===== src/rtl/mem_pkg.sv =====
// Shared types and helpers for the load/store unit: request length codes,
// FSM state encoding and the length-to-beat-count mapping.
package mem_pkg;

  localparam logic [1:0] LEN_BYTE = 2'b00;
  localparam logic [1:0] LEN_HALF = 2'b01;
  localparam logic [1:0] LEN_WORD = 2'b10;
  localparam logic [1:0] LEN_RSVD = 2'b11;

  typedef enum logic [1:0] {
    IDLE = 2'b00,
    BEAT = 2'b01,
    RESP = 2'b10
  } state_t;

  function automatic logic [2:0] len_to_beats(input logic [1:0] len);
    case (len)
      LEN_HALF: return 3'd2;
      LEN_WORD: return 3'd4;
      default:  return 3'd1;
    endcase
  endfunction

endpackage


===== src/rtl/lsu_rdata_fmt.sv =====
// Load result formatting: zero- or sign-extends the assembled little-endian
// bytes according to the access length.
module lsu_rdata_fmt
  import mem_pkg::*;
(
  input  logic [31:0] raw,
  input  logic [1:0]  len,
  input  logic        sgn,
  output logic [31:0] data
);

  always_comb begin
    case (len)
      LEN_BYTE: data = {{24{sgn & raw[7]}}, raw[7:0]};
      LEN_HALF: data = {{16{sgn & raw[15]}}, raw[15:0]};
      default:  data = raw;
    endcase
  end

endmodule


===== src/rtl/mem_lsu.sv =====
// Load/store initiator: serialises one 8/16/32-bit core request into byte
// beats on the RAM port. Define LSU_MISALIGN_EN to allow misaligned half/word.
module mem_lsu
  import mem_pkg::*;
#(
  parameter int RAM_WIDTH = 12
) (
  input  logic        clk,
  input  logic        rst_n,
  input  logic        req_valid,
  output logic        req_ready,
  input  logic        req_we,
  input  logic [1:0]  req_len,
  input  logic        req_signed,
  input  logic [31:0] req_addr,
  input  logic [31:0] req_wdata,
  output logic        resp_valid,
  output logic [31:0] resp_rdata,
  output logic        resp_err,
  output logic        mem_rw,
  output logic [1:0]  mem_len,
  output logic [31:0] mem_addr,
  output logic [31:0] mem_write,
  input  logic [31:0] mem_read,
  input  logic        mem_exception
);

  state_t      state_q, state_d;
  logic        we_q, we_d;
  logic [1:0]  len_q, len_d;
  logic        signed_q, signed_d;
  logic [31:0] addr_q, addr_d;
  logic [31:0] wdata_q, wdata_d;
  logic [31:0] rdata_q, rdata_d;
  logic        err_q, err_d;
  logic [1:0]  k_q, k_d;

  logic [2:0]  req_beats;
  logic [32:0] last_addr;
  logic        misalign;
  logic        pre_fail;
  logic        last_beat;
  logic        in_beat;
  logic [31:0] fmt_data;
  logic        unused_read_hi;

  assign unused_read_hi = ^mem_read[31:8];

  // Precheck works on the raw request so a failure can answer on cycle 1.
  assign req_beats = len_to_beats(req_len);
  assign last_addr = {1'b0, req_addr} + 33'(req_beats) - 33'd1;
`ifdef LSU_MISALIGN_EN
  assign misalign  = 1'b0;
`else
  assign misalign  = ((req_len == LEN_HALF) && req_addr[0]) ||
                     ((req_len == LEN_WORD) && (req_addr[1:0] != 2'b00));
`endif
  assign pre_fail  = (req_len == LEN_RSVD) || misalign || last_addr[32] ||
                     (|last_addr[31:RAM_WIDTH+1]);

  assign last_beat = (3'(k_q) == (len_to_beats(len_q) - 3'd1));

  // NOTE: every always_comb output gets a default first so no path infers a latch.
  always_comb begin
    state_d  = state_q;
    we_d     = we_q;
    len_d    = len_q;
    signed_d = signed_q;
    addr_d   = addr_q;
    wdata_d  = wdata_q;
    rdata_d  = rdata_q;
    err_d    = err_q;
    k_d      = k_q;
    case (state_q)
      IDLE: begin
        if (req_valid) begin
          we_d     = req_we;
          len_d    = req_len;
          signed_d = req_signed;
          addr_d   = req_addr;
          wdata_d  = req_wdata;
          rdata_d  = '0;
          k_d      = '0;
          err_d    = pre_fail;
          state_d  = pre_fail ? RESP : BEAT;
        end
      end
      BEAT: begin
        if (mem_exception) begin
          err_d   = 1'b1;
          state_d = RESP;
        end else begin
          if (!we_q) rdata_d[8*k_q +: 8] = mem_read[7:0];
          if (last_beat) state_d = RESP;
          else           k_d     = k_q + 2'd1;
        end
      end
      RESP: begin
        k_d     = '0;
        state_d = IDLE;
      end
      default: state_d = IDLE;
    endcase
  end

  // NOTE: sequential state uses non-blocking assignments only.
  always_ff @(posedge clk or negedge rst_n) begin
    if (!rst_n) begin
      state_q  <= IDLE;
      we_q     <= 1'b0;
      len_q    <= LEN_BYTE;
      signed_q <= 1'b0;
      addr_q   <= '0;
      wdata_q  <= '0;
      rdata_q  <= '0;
      err_q    <= 1'b0;
      k_q      <= '0;
    end else begin
      state_q  <= state_d;
      we_q     <= we_d;
      len_q    <= len_d;
      signed_q <= signed_d;
      addr_q   <= addr_d;
      wdata_q  <= wdata_d;
      rdata_q  <= rdata_d;
      err_q    <= err_d;
      k_q      <= k_d;
    end
  end

  lsu_rdata_fmt u_fmt (
    .raw  (rdata_q),
    .len  (len_q),
    .sgn  (signed_q),
    .data (fmt_data)
  );

  // Port drive is decoded from registered state so reset clears it at once.
  assign in_beat    = (state_q == BEAT);
  assign req_ready  = (state_q == IDLE);
  assign mem_rw     = in_beat & we_q & ~mem_exception;
  assign mem_len    = LEN_BYTE;
  assign mem_addr   = in_beat ? (addr_q + 32'(k_q)) : 32'd0;
  assign mem_write  = (in_beat & we_q) ? {24'd0, wdata_q[8*k_q +: 8]} : 32'd0;
  assign resp_valid = (state_q == RESP);
  assign resp_err   = resp_valid & err_q;
  assign resp_rdata = (resp_valid & ~err_q & ~we_q) ? fmt_data : 32'd0;

endmodule

===== config.mk =====
export PLATFORM = ihp-sg13g2
export DESIGN_NAME = mem_lsu
export DESIGN_NICKNAME = d
export VERILOG_FILES = /design/src/rtl/mem_pkg.sv /design/src/rtl/lsu_rdata_fmt.sv /design/src/rtl/mem_lsu.sv
export SDC_FILE = /design/constraint.sdc
export NUM_CORES = 1
export LEC_CHECK = 0
export BUFFER_PORTS_ARGS = -buffer_cell sg13g2_buf_4
export CAP_MARGIN = 30
export CORE_MARGIN = 20
export CORE_UTILIZATION = 55
export DETAILED_ROUTE_END_ITERATION = 7
export GPL_TIMING_DRIVEN = 0
export PLACE_DENSITY = 0.84
export SLEW_MARGIN = 20
export SYNTH_ARGS = -nofsm -noshare
export SYNTH_HDL_FRONTEND = slang
export SYNTH_SLANG_ARGS = --single-unit

===== constraint.sdc =====
create_clock -name clk -period 4.7 [get_ports clk]
set_input_delay 0.235 -clock clk [delete_from_list [all_inputs] [get_ports clk]]
set_output_delay 0.235 -clock clk [all_outputs]
set_load 0.01 [all_outputs]

# == Word level (Yosys, flattened, before mapping) ==
# Index checks and enable logic that the tools add are counted.
# totals
ff_bits,105
in_bits,104
output_inout_bits,102
wordCells,82
# op_classes
addsub,6
n_eq_ne,14
n_shift,3
muxes,23
bitwise_logic,10
reduce_logical,17
# ops
cell,n
32-bit two-way mux,5
32-bit one-hot mux with 2 select lines,2
5-bit negation with 34-bit output,1
8-bit by 34-bit variable shift with 32-bit output (first input constant),1
8-bit by 34-bit variable part select with 32-bit output,1
32-bit by 3-bit adder with 33-bit output,1
33-bit by 1-bit subtractor with 33-bit output (second input constant),1
32-bit by 2-bit adder with 32-bit output,1
32-bit bitwise mux,1
32-bit by 6-bit variable part select with 8-bit output,1
19-bit OR reduction,1
2-bit two-way mux,7
3-bit one-hot mux with 2 select lines,2
2-bit != test (second input constant),5
2-bit equality test (second input constant),4
8-bit two-way mux,1
4-bit AND reduction,2
1-bit bitwise AND,7
2-bit by 1-bit equality test with 1-bit output (second input constant),3
2-bit one-hot mux with 3 select lines,1
2-bit zero test,2
1-bit logical OR,4
2-bit one-hot mux with 2 select lines,1
2-bit AND reduction,2
other kinds (11),16

# == Logic depth before layout (Yosys ltp) ==
# Gate-level depths: netlist of run 1.
# depth
ltp_word,9
mapped_depth,11
ltp_nobuf,8

# == Hierarchy ==
# Synthesis of run 1 repeated with hierarchy kept, for this count alone.
# hier_totals
cells_unflattened,766
area_unflattened_um2,12163.1
# by_module_without_submodules
module,instances,cells_each,area_per_inst_um2,seq_area_each_um2
mem_lsu,1,709,11480.8,5143.8
lsu_rdata_fmt,1,57,682.2,0.0

# == Worst setup path after synthesis of run 1 ==
# OpenSTA, ideal clock, no wires.
# synth_path
path_kind,register -> output
startpoint,register addr_q[1]
endpoint,output mem_addr[31]
arrival_ns,1.450
required_ns,4.465
setup_slack_ns,3.015
stages_incl_launch_ff,9
path_buffers,0
cell_sequence,dfrbpq_1 a22oi_1 nor4_2 and4_1 nand4_1 nor3_2 nand4_1 xor2_1 nor2_2
# synth_via
elab_chain_len,2
# synth_lines
element,line,source
from (decl),mem_lsu.sv:32,"logic [31:0] addr_q, addr_d;"
from (signal assigned),mem_lsu.sv:123,addr_q <= addr_d;
32-bit by 2-bit adder with 32-bit output,mem_lsu.sv:143,assign mem_addr = in_beat ? (addr_q + 32'(k_q)) : 32'd0;
32-bit two-way mux,mem_lsu.sv:143,
to (decl),mem_lsu.sv:22,"output logic [31:0] mem_addr,"
# No other way between the ends.

# == Worst setup path in the final report of run 1 ==
# layout_path
startpoint,register k_q[1]
endpoint,output mem_addr[31]
# layout_via
elab_chain_len,2
# layout_lines
element,line,source
from (decl),mem_lsu.sv:36,"logic [1:0] k_q, k_d;"
from (signal assigned),mem_lsu.sv:127,k_q <= k_d;
32-bit by 2-bit adder with 32-bit output,mem_lsu.sv:143,
32-bit two-way mux,mem_lsu.sv:143,
# No other way between the ends.

==> qor.txt, run 1 <==
Detail Placement HPWL -> 23350 um
# hold bufs at CTS -> 0
Rel. slew slack -> 79.72%
Routed WL -> 28130 um
routed length per instance -> 29.58 um
synthesized cell area -> 11530 um^2
max_cap viols -> 0
diode count -> 0
worst skew pair latency -> 0.30 ns
startpoint types -> flop
Synth Flop Type -> dfrbpq_1
Internal Power -> 0.001947 W
DR vias -> 5916
CP Capture Type -> output port
standard-cell rows -> 37
Switching Power -> 0.0004189 W
Remaining Overflow, GRT -> 0
Syn Area/Cell -> 16.31 um^2
RSZ-0062 raised after global routing -> false
Tapcell Cnt -> 0
Final period util -> 58.02%
failing checks -> fanout limit
Max Slew Vio Count -> 0
Slew @ Worst Pin -> 0.5084 ns
CTS Sinks -> 105
part of the power in combinational logic -> 10.4%
Post-Syn Instances -> 707
top-area cell type share of the netlist area -> 44.60%
fmax -> 366.7 MHz
Initial Util -> 57.08%
I/O pin total -> 206
Seq pwr share -> 56.7%
root buffer cell -> buf_8
Worst Skew -> 0.007113 ns
cell accounting for the most synthesized area -> dfrbpq_1
Final Wtd Congestion -> 0.5497
Clock Power Share -> 32.8%
Peak VDD IR -> 4.814 mV
Seq cells post-synth -> 105
Buffers on Ports -> 147
first-pass GRT wire length -> 43110 um
kind of critical path -> flop to output port
synth top area cells -> dfrbpq_1 (45%), mux2_1 (11%), nand2_1 (5.8%)
post-route minimum period -> 2.727 ns
nets@finish -> 1050
Hold Vio Cnt, Final -> 0
Hold Worst Slack -> 0.1249 ns
Core ar. -> 20210 um^2
WP data required -> 4.47 ns
Clock transition at path regs -> 0.03 ns
worst-path fanout max -> 8
CTS tree -> built
Setup TNS -> 0 ns
Vias/cell -> 6.221
initial antenna violation count -> 0
DRT Pass-1 Iters -> 4
HP Class -> primary input to flop
DRC viols -> 0
register area share after synthesis -> 44.60%
pin count of the biggest net entering global routing -> 17
vias in the first global route -> 6143
CTS Buf Count -> 17
H-tree Lvls -> 4
top post-synthesis cells by count -> dfrbpq_1 (105), nand2_1 (92), buf_1 (67), mux2_1 (67), o21ai_1 (63)
power density cells -> 157.9 nW/um^2
crit path DAT -> 2.49 ns
Layout area overhead -> 29.92%
max-fanout violation count -> 1
Die H -> 184.8 um
most common cell in the netlist -> dfrbpq_1
Die Area -> 34160 um^2
post-synthesis cell type count -> 37
warnings from Yosys -> 1
Total GRT Usage -> 11.17%
clock buffer depth -> 2
post_cts resized -> 0
antenna viol nets, final -> 0
final setup violation count -> 0
Die X -> 184.8 um
DRT iter0 DRCs -> 287
share of layout cells above drive strength 1 -> 19.35%
status -> finished with violations
postcts setup bufs -> 0
Power, Total -> 0.002367 W
switching part of the total power -> 17.70%
Leakage -> 453.8 nW
## placed cells by master (no fill, tap or decap), types with 3 or more instances in the layout
cell      instances
buf_4           150
buf_1           115
dfrbpq_1        105
nand2_1          92
mux2_1           67
o21ai_1          63
nor2_1           47
a21oi_1          34
and2_1           27
tielo            26
nand3_1          18
a22oi_1          18
xor2_1           18
inv_1            17
nor2b_1          16
nand4_1          16
buf_16           16
xnor2_1          15
nor3_1           14
and4_1           12
mux4_1            8
or2_1             8
and3_1            7
buf_2             6
nand2b_1          6
buf_8             4
or4_1             4
a21o_1            4
or3_1             3
a221oi_1          3
## stage by stage
| stage | instance area (um^2) | setup slack [ns] | instances | utilization (%) |
|---|---|---|---|---|
| after floorplan | 11720 | 3.015 | 732 | - |
| after global placement | 13850 | 2.593 | 879 | 68.54 |
| after detailed placement | 14200 | 2.306 | 927 | 70.26 |
| after CTS | 14990 | 1.993 | 951 | 74.16 |
| after global routing | 14990 | 1.814 | 951 | 74.16 |
| final | 14990 | 1.973 | 951 | 74.16 |
## worst max-delay path, cell delays in order (launching register included)
cell and delay (ns):
dfrbpq_1 0.20, buf_8 0.08, buf_1 0.17, nor2_2 0.11
nor4_2 0.29, and4_1 0.29, nand4_1 0.26, nor3_2 0.22
nand4_1 0.21, xor2_1 0.15, nor2_2 0.10, buf_4 0.12
## sequential cells by signal, indices dropped and copies added (netlist names)
name / count
rdata_q: 32
addr_q: 32
we_q: 1
err_q: 1
wdata_q: 32
k_q: 2
state_q: 2
len_q: 2
signed_q: 1
## path summary, 6_finish.rpt
check,startpoint,endpoint,slack [ns],cells past startpoint
min in group asynchronous,rst_n,addr_q[23],0.29,2
max in group asynchronous,rst_n,rdata_q[14],3.68,5
max,k_q[1],mem_addr[31],1.97,11
max reg2reg,state_q[0],rdata_q[3],2.90,11
min reg2reg,rdata_q[28],rdata_q[28],0.28,2
min,req_wdata[23],wdata_q[23],0.12,2
## kinds of logic after synthesis
| group | synth area share (%) |
|---|---|
| AO/OA/AOI/OAI | 10.14 |
| XOR/XNOR | 4.153 |
| buffers and inverters | 6.214 |
| flip-flops | 44.60 |
| multiplexers | 13.18 |
| other | 0.06293 |
| AND/OR/NAND/NOR | 21.65 |
## power groups by stage
stage / Combinational, W / Sequential, W / Clock (W)
5_1_grt: 0.000268 / 0.00135 / 0.000815
3_5_place_dp: 0.000242 / 0.00135 / 0
2_1_floorplan: 0.000153 / 0.00134 / 0
6_report: 0.000247 / 0.00134 / 0.000777
3_3_place_gp: 0.000225 / 0.00135 / 0
4_1_cts: 0.000244 / 0.00134 / 0.000781
## layout make-up
class,instances,area [um^2]
multi-input cells,511,5666
fillers,845,5222
flip-flops and latches,105,5144
repair buffers,195,2482
clock buffers,17,749.3
plain buffers,79,655.0
tie cells,26,188.7
inverters,11,61.69
clock inverters,7,38.10
## routing by layer
metal   share of wire, %  wire length, um  vias up  GRT usage [%]
Metal4               2.9              819        2        0.05313
Metal1                 -                -     2980              -
Metal2                55            15460     2785          29.62
Metal3                42            11830      149          16.54
Metal5             0.032                9        -              0
(Power assumes the default switching activity.)
==> inputs of run 2 (changes only) <==
Settings changed: CORE_UTILIZATION 55 to 54, PLACE_DENSITY 0.84 to 0.83.
Clock period 4.7 ns to 2.7 ns, I/O delays scaled along.
==> run 2 against run 1 <==
The run still ends with fanout limit unresolved. Clock-buffer cell count stayed put. Critical path depth stayed put. Non-clock buffer count is 8 higher. Power is 75% higher. Cell count is 0.84% higher. Clock skew is 0.0083 ns higher. Wire length is 5.9% higher. Sequential share of layout area is 0.30 points lower. Largest cell class unchanged.
==> qor.txt, run 2 (synthesis results as in run 1) <==
antenna viol nets, final -> 0
Remaining Overflow, GRT -> 0
Routed WL -> 29790 um
power density cells -> 274.2 nW/um^2
max-fanout violation count -> 1
Die Area -> 34650 um^2
H-tree Lvls -> 4
CTS tree -> built
Power, Total -> 0.004145 W
pre-CTS WS -> 0.4639 ns
failing checks -> fanout limit
post-route minimum period -> 2.571 ns
worst-path fanout max -> 8
Setup crit start -> k_q[1]
CP Capture Type -> output port
nets@finish -> 1058
commonest non-fill, non-tap cells in the layout -> buf_4 (150), buf_1 (115), dfrbpq_1 (105), nand2_1 (92), mux2_1 (67)
Die H -> 186.2 um
Vias/cell -> 6.454
final setup violation count -> 0
Rel. slew slack -> 82.04%
Buffers on Ports -> 147
Largest regs -> addr_q: 32 flops, rdata_q: 32 flops, wdata_q: 32 flops
first-pass GRT wire length -> 43110 um
status -> finished with violations
I/O pin total -> 206
Detail Placement HPWL -> 23340 um
startpoint types -> flop
Initial Util -> 56.52%
final worst slack -> 0.1289 ns
root buffer cell -> buf_8
Layout area overhead -> 31.05%
diode count -> 0
HP Class -> primary input to flop
WP data required -> 2.57 ns
crit path DAT -> 2.44 ns
post_cts resized -> 0
kind of critical path -> flop to output port
vias in the first global route -> 6014
post-placement cell area -> 14190 um^2
standard-cell rows -> 37
DRT Pass-1 Iters -> 4
design area -> 15120 um^2
Leakage -> 453.1 nW
most common cell after layout, fill and taps aside -> buf_4
Inst Count DP -> 926
clock buffer depth -> 2
Setup TNS -> 0 ns
Final period util -> 95.22%
DRC viols -> 0
# hold bufs at CTS -> 2
Slew @ Worst Pin -> 0.4503 ns
Fill cells -> 891
Final Wtd Congestion -> 0.5527
Core ar. -> 20410 um^2
Worst Skew -> 0.01543 ns
Hold Vio Cnt, Final -> 0
Finished Layout Cells -> 959
pin count of the biggest net entering global routing -> 17
Clock transition at path regs -> 0.03 ns
share of layout cells above drive strength 1 -> 19.19%
Tapcell Cnt -> 0
worst r2r src -> state_q[0]
max_cap viols -> 0
initial antenna violation count -> 0
worst skew pair latency -> 0.31 ns
Die X -> 186.2 um
CTS Sinks -> 105
Peak VDD IR -> 7.031 mV
RSZ-0062 raised after global routing -> false
DR vias -> 6189
Max Slew Vio Count -> 0
Total GRT Usage -> 11.09%
HP Start -> req_wdata[18]
postcts setup bufs -> 0
routed length per instance -> 31.06 um
DRT iter0 DRCs -> 418
CTS Buf Count -> 17
fmax -> 388.9 MHz
==> run 2: path summary, 6_finish.rpt <==
path	to	cells past startpoint	slack [ns]
worst max-delay path	mem_addr[31]	11	0.13
worst min-delay path	wdata_q[18]	2	0.02
worst max register to register	rdata_q[2]	12	0.58
worst min register to register	rdata_q[13]	2	0.28
max in group asynchronous	wdata_q[19]	5	1.71
min in group asynchronous	rdata_q[6]	3	0.38
==> run 2: worst max-delay path: stages, from the launching register on <==
cell and delay, ns:
dfrbpq_1 0.20, buf_8 0.09, buf_1 0.18, nor2_2 0.12, nor4_2 0.25, and4_1 0.28, nand4_1 0.25, nor3_2 0.20
nand4_1 0.20, xor2_1 0.15, nor2_2 0.10, buf_4 0.12
==> run 2: through the flow <==
stage	hold WS [ns]	utilization [%]
final	0.02452	74.07
after global routing	0.0008038	74.07
after CTS	0.001003	73.55
after detailed placement	0.2763	69.53
after global placement	0.2737	67.86
after floorplan	0.2320	-
==> run 2: layout make-up <==
cell class              instances  area, um^2  area share, %
clock buffers                  17       749.3          4.957
flip-flops and latches        105        5144          34.03
clock inverters                 7       38.10         0.2521
multi-input cells             511        5666          37.49
repair buffers                203        2613          17.28
tie cells                      26       188.7          1.248
inverters                      11       61.69         0.4081
plain buffers                  79       655.0          4.333
==> run 2: routing by layer <==
metal	vias to the layer above	wire (um)	GRT usage, %
Metal1	2995	-	-
Metal5	-	29	0
Metal4	7	1341	0
Metal2	2932	15790	28.85
Metal3	255	12630	16.86
==> run 2: power by group <==
part	switching, W	total [W]	internal, W
clock	0.000466	0.00136	0.000895
sequential	0.0000781	0.00234	0.00226
combinational	0.000204	0.000446	0.000241
==> inputs of run 3 (changes only) <==
--- a/constraint.sdc
+++ b/constraint.sdc
@@ -3,2 +3,2 @@
 set_output_delay 0.135 -clock clk [all_outputs]
-set_load 0.01 [all_outputs]
+set_load 0.05 [all_outputs]
==> run 3 against run 2 <==
The run still ends with fanout limit unresolved. Hold slack better by 0.0019 ns. Sequential share of layout area about the same. Non-clock buffer count up 1. Combinational power up 7.0%. Clock power about the same. Power up 0.79%. Clock skew down 0.0039 ns. Maximum frequency up 1.2%. Via count down 0.55%. Sequential power about the same. Register-to-register slack about the same. Critical path depth up 1. Critical endpoint unchanged. Largest cell class unchanged.
==> qor.txt, run 3 (synthesis results as in run 1) <==
max-fanout violation count -> 1
max_cap viols -> 0
Detail Placement HPWL -> 23340 um
first-pass GRT wire length -> 43110 um
Core ar. -> 20410 um^2
DRT iter0 DRCs -> 407
Clock Power Share -> 32.6%
kind of critical path -> flop to output port
DRC viols -> 0
Final period util -> 94.06%
CTS tree -> built
failing checks -> fanout limit
DRT Pass-1 Iters -> 4
CTS Buf Count -> 17
I/O pin total -> 206
HP Class -> primary input to flop
Worst Skew -> 0.01152 ns
Metal3 usage -> 16.86%
Die X -> 186.2 um
Final Wtd Congestion -> 0.5527
vias in the first global route -> 6014
startpoint types -> flop
Inst Count DP -> 926
root buffer cell -> buf_8
RSZ-0062 raised after global routing -> false
Die H -> 186.2 um
part of the power in combinational logic -> 11.4%
Vias/cell -> 6.411
Clock transition at path regs -> 0.03 ns
Metal4 usage -> 0%
H-tree Lvls -> 4
Largest regs -> addr_q: 32 flops, rdata_q: 32 flops, wdata_q: 32 flops
Tapcell Cnt -> 0
nets@finish -> 1059
CP Capture Type -> output port
fmax -> 393.8 MHz
worst-path fanout max -> 8
Setup TNS -> 0 ns
Max Slew Vio Count -> 0
share of layout cells above drive strength 1 -> 19.27%
Leakage -> 452.2 nW
Layout area overhead -> 31.18%
Buffers on Ports -> 147
Remaining Overflow, GRT -> 0
Slew @ Worst Pin -> 0.4561 ns
antenna viol nets, final -> 0
most common cell after layout, fill and taps aside -> buf_4
diode count -> 0
Finished Layout Cells -> 960
DR vias -> 6155
WP data required -> 2.57 ns
Routed WL -> 29750 um
Internal Power -> 0.003396 W
Switching Power -> 0.0007810 W
crit path DAT -> 2.40 ns
global routing's busiest layer -> Metal2
routed length per instance -> 30.99 um
Metal2 usage -> 28.85%
status -> finished with violations
worst skew pair latency -> 0.30 ns
initial antenna violation count -> 0
clock buffer depth -> 2
Rel. slew slack -> 81.81%
post-route minimum period -> 2.540 ns
power density cells -> 276.1 nW/um^2
Hold Vio Cnt, Final -> 0
switching part of the total power -> 18.70%
CTS Sinks -> 105
Total GRT Usage -> 11.09%
Die Area -> 34650 um^2
standard-cell rows -> 37
commonest non-fill, non-tap cells in the layout -> buf_4 (151), buf_1 (115), dfrbpq_1 (105), nand2_1 (92), mux2_1 (67)
Initial Util -> 56.52%
pin count of the biggest net entering global routing -> 17
Peak VDD IR -> 7.018 mV
Seq pwr share -> 56.0%
Fill cells -> 892
final setup violation count -> 0
==> run 3: changes by cell type in the layout (fill, tap and decap cells not counted) <==
cell / delta
buf_4: +1
==> run 3: path summary, 6_finish.rpt <==
check | from | depth (start not counted) | slack (ns) | end
setup / recovery | k_q[1] | 12 | 0.16 | mem_addr[31]
max in group asynchronous | rst_n | 5 | 1.71 | wdata_q[12]
min in group asynchronous | rst_n | 3 | 0.37 | rdata_q[6]
setup reg to reg | state_q[0] | 12 | 0.59 | rdata_q[2]
hold / removal | req_wdata[18] | 2 | 0.03 | wdata_q[18]
hold reg to reg | rdata_q[13] | 2 | 0.28 | rdata_q[13]
==> run 3: area by class of cell <==
type	instances	area, um^2	share of cell area (%)
Tie cell	26	188.7	1.247
Inverter	11	61.69	0.4077
Multi-Input combinational cell	511	5666	37.45
Buffer	79	655.0	4.329
Clock buffer	17	749.3	4.953
Timing Repair Buffer	204	2627	17.36
Clock inverter	7	38.10	0.2518
Sequential cell	105	5144	34.00
==> run 3: stage by stage <==
stage	hold WS, ns	utilization, %	total power (W)	cell area [um^2]	setup WS (ns)
2_1_floorplan	0.2320	-	0.002625	11720	0.9045
3_3_place_gp	0.2737	67.86	0.002771	13850	0.6642
3_5_place_dp	0.2763	69.53	0.002810	14190	0.4304
4_1_cts	0.001003	73.55	0.004165	15010	0.1108
5_1_grt	0.0008038	74.14	0.004292	15130	0.03344
6_report	0.02642	74.14	0.004178	15130	0.1605
==> run 3: repair_timing <==
| item | 4_1_cts | 5_1_grt |
|---|---|---|
| endpoints found under the hold margin | 2 | 6 |
| hold buffers | 2 | 6 |
| setup buffers | 0 | 1 |
| endpoints found under the setup margin | 0 | 1 |
| resized for setup | 0 | 0 |
==> run 3: layer usage <==
layer   part of all wire (%)  wire length [um]
Metal5                  0.13                38
Metal4                   4.2              1237
Metal3                    42             12580
Metal2                    53             15890
==> run 3: critical path, cell delays in order (launching register included) <==
cell,delay [ns]
dfrbpq_1,0.20
buf_8,0.09
buf_1,0.18
nor2_2,0.12
nor4_2,0.25
and4_1,0.28
nand4_1,0.14
buf_4,0.11
nor3_2,0.15
nand4_1,0.20
xor2_1,0.15
nor2_2,0.09
buf_4,0.14
==> run 3: power by group through the flow <==
stage	sequential, W	clock [W]	combinational (W)
2_1_floorplan	0.00233	0	0.000298
3_3_place_gp	0.00234	0	0.000427
3_5_place_dp	0.00235	0	0.000457
4_1_cts	0.00234	0.00137	0.000463
5_1_grt	0.00235	0.00143	0.000511
6_report	0.00234	0.00136	0.000477
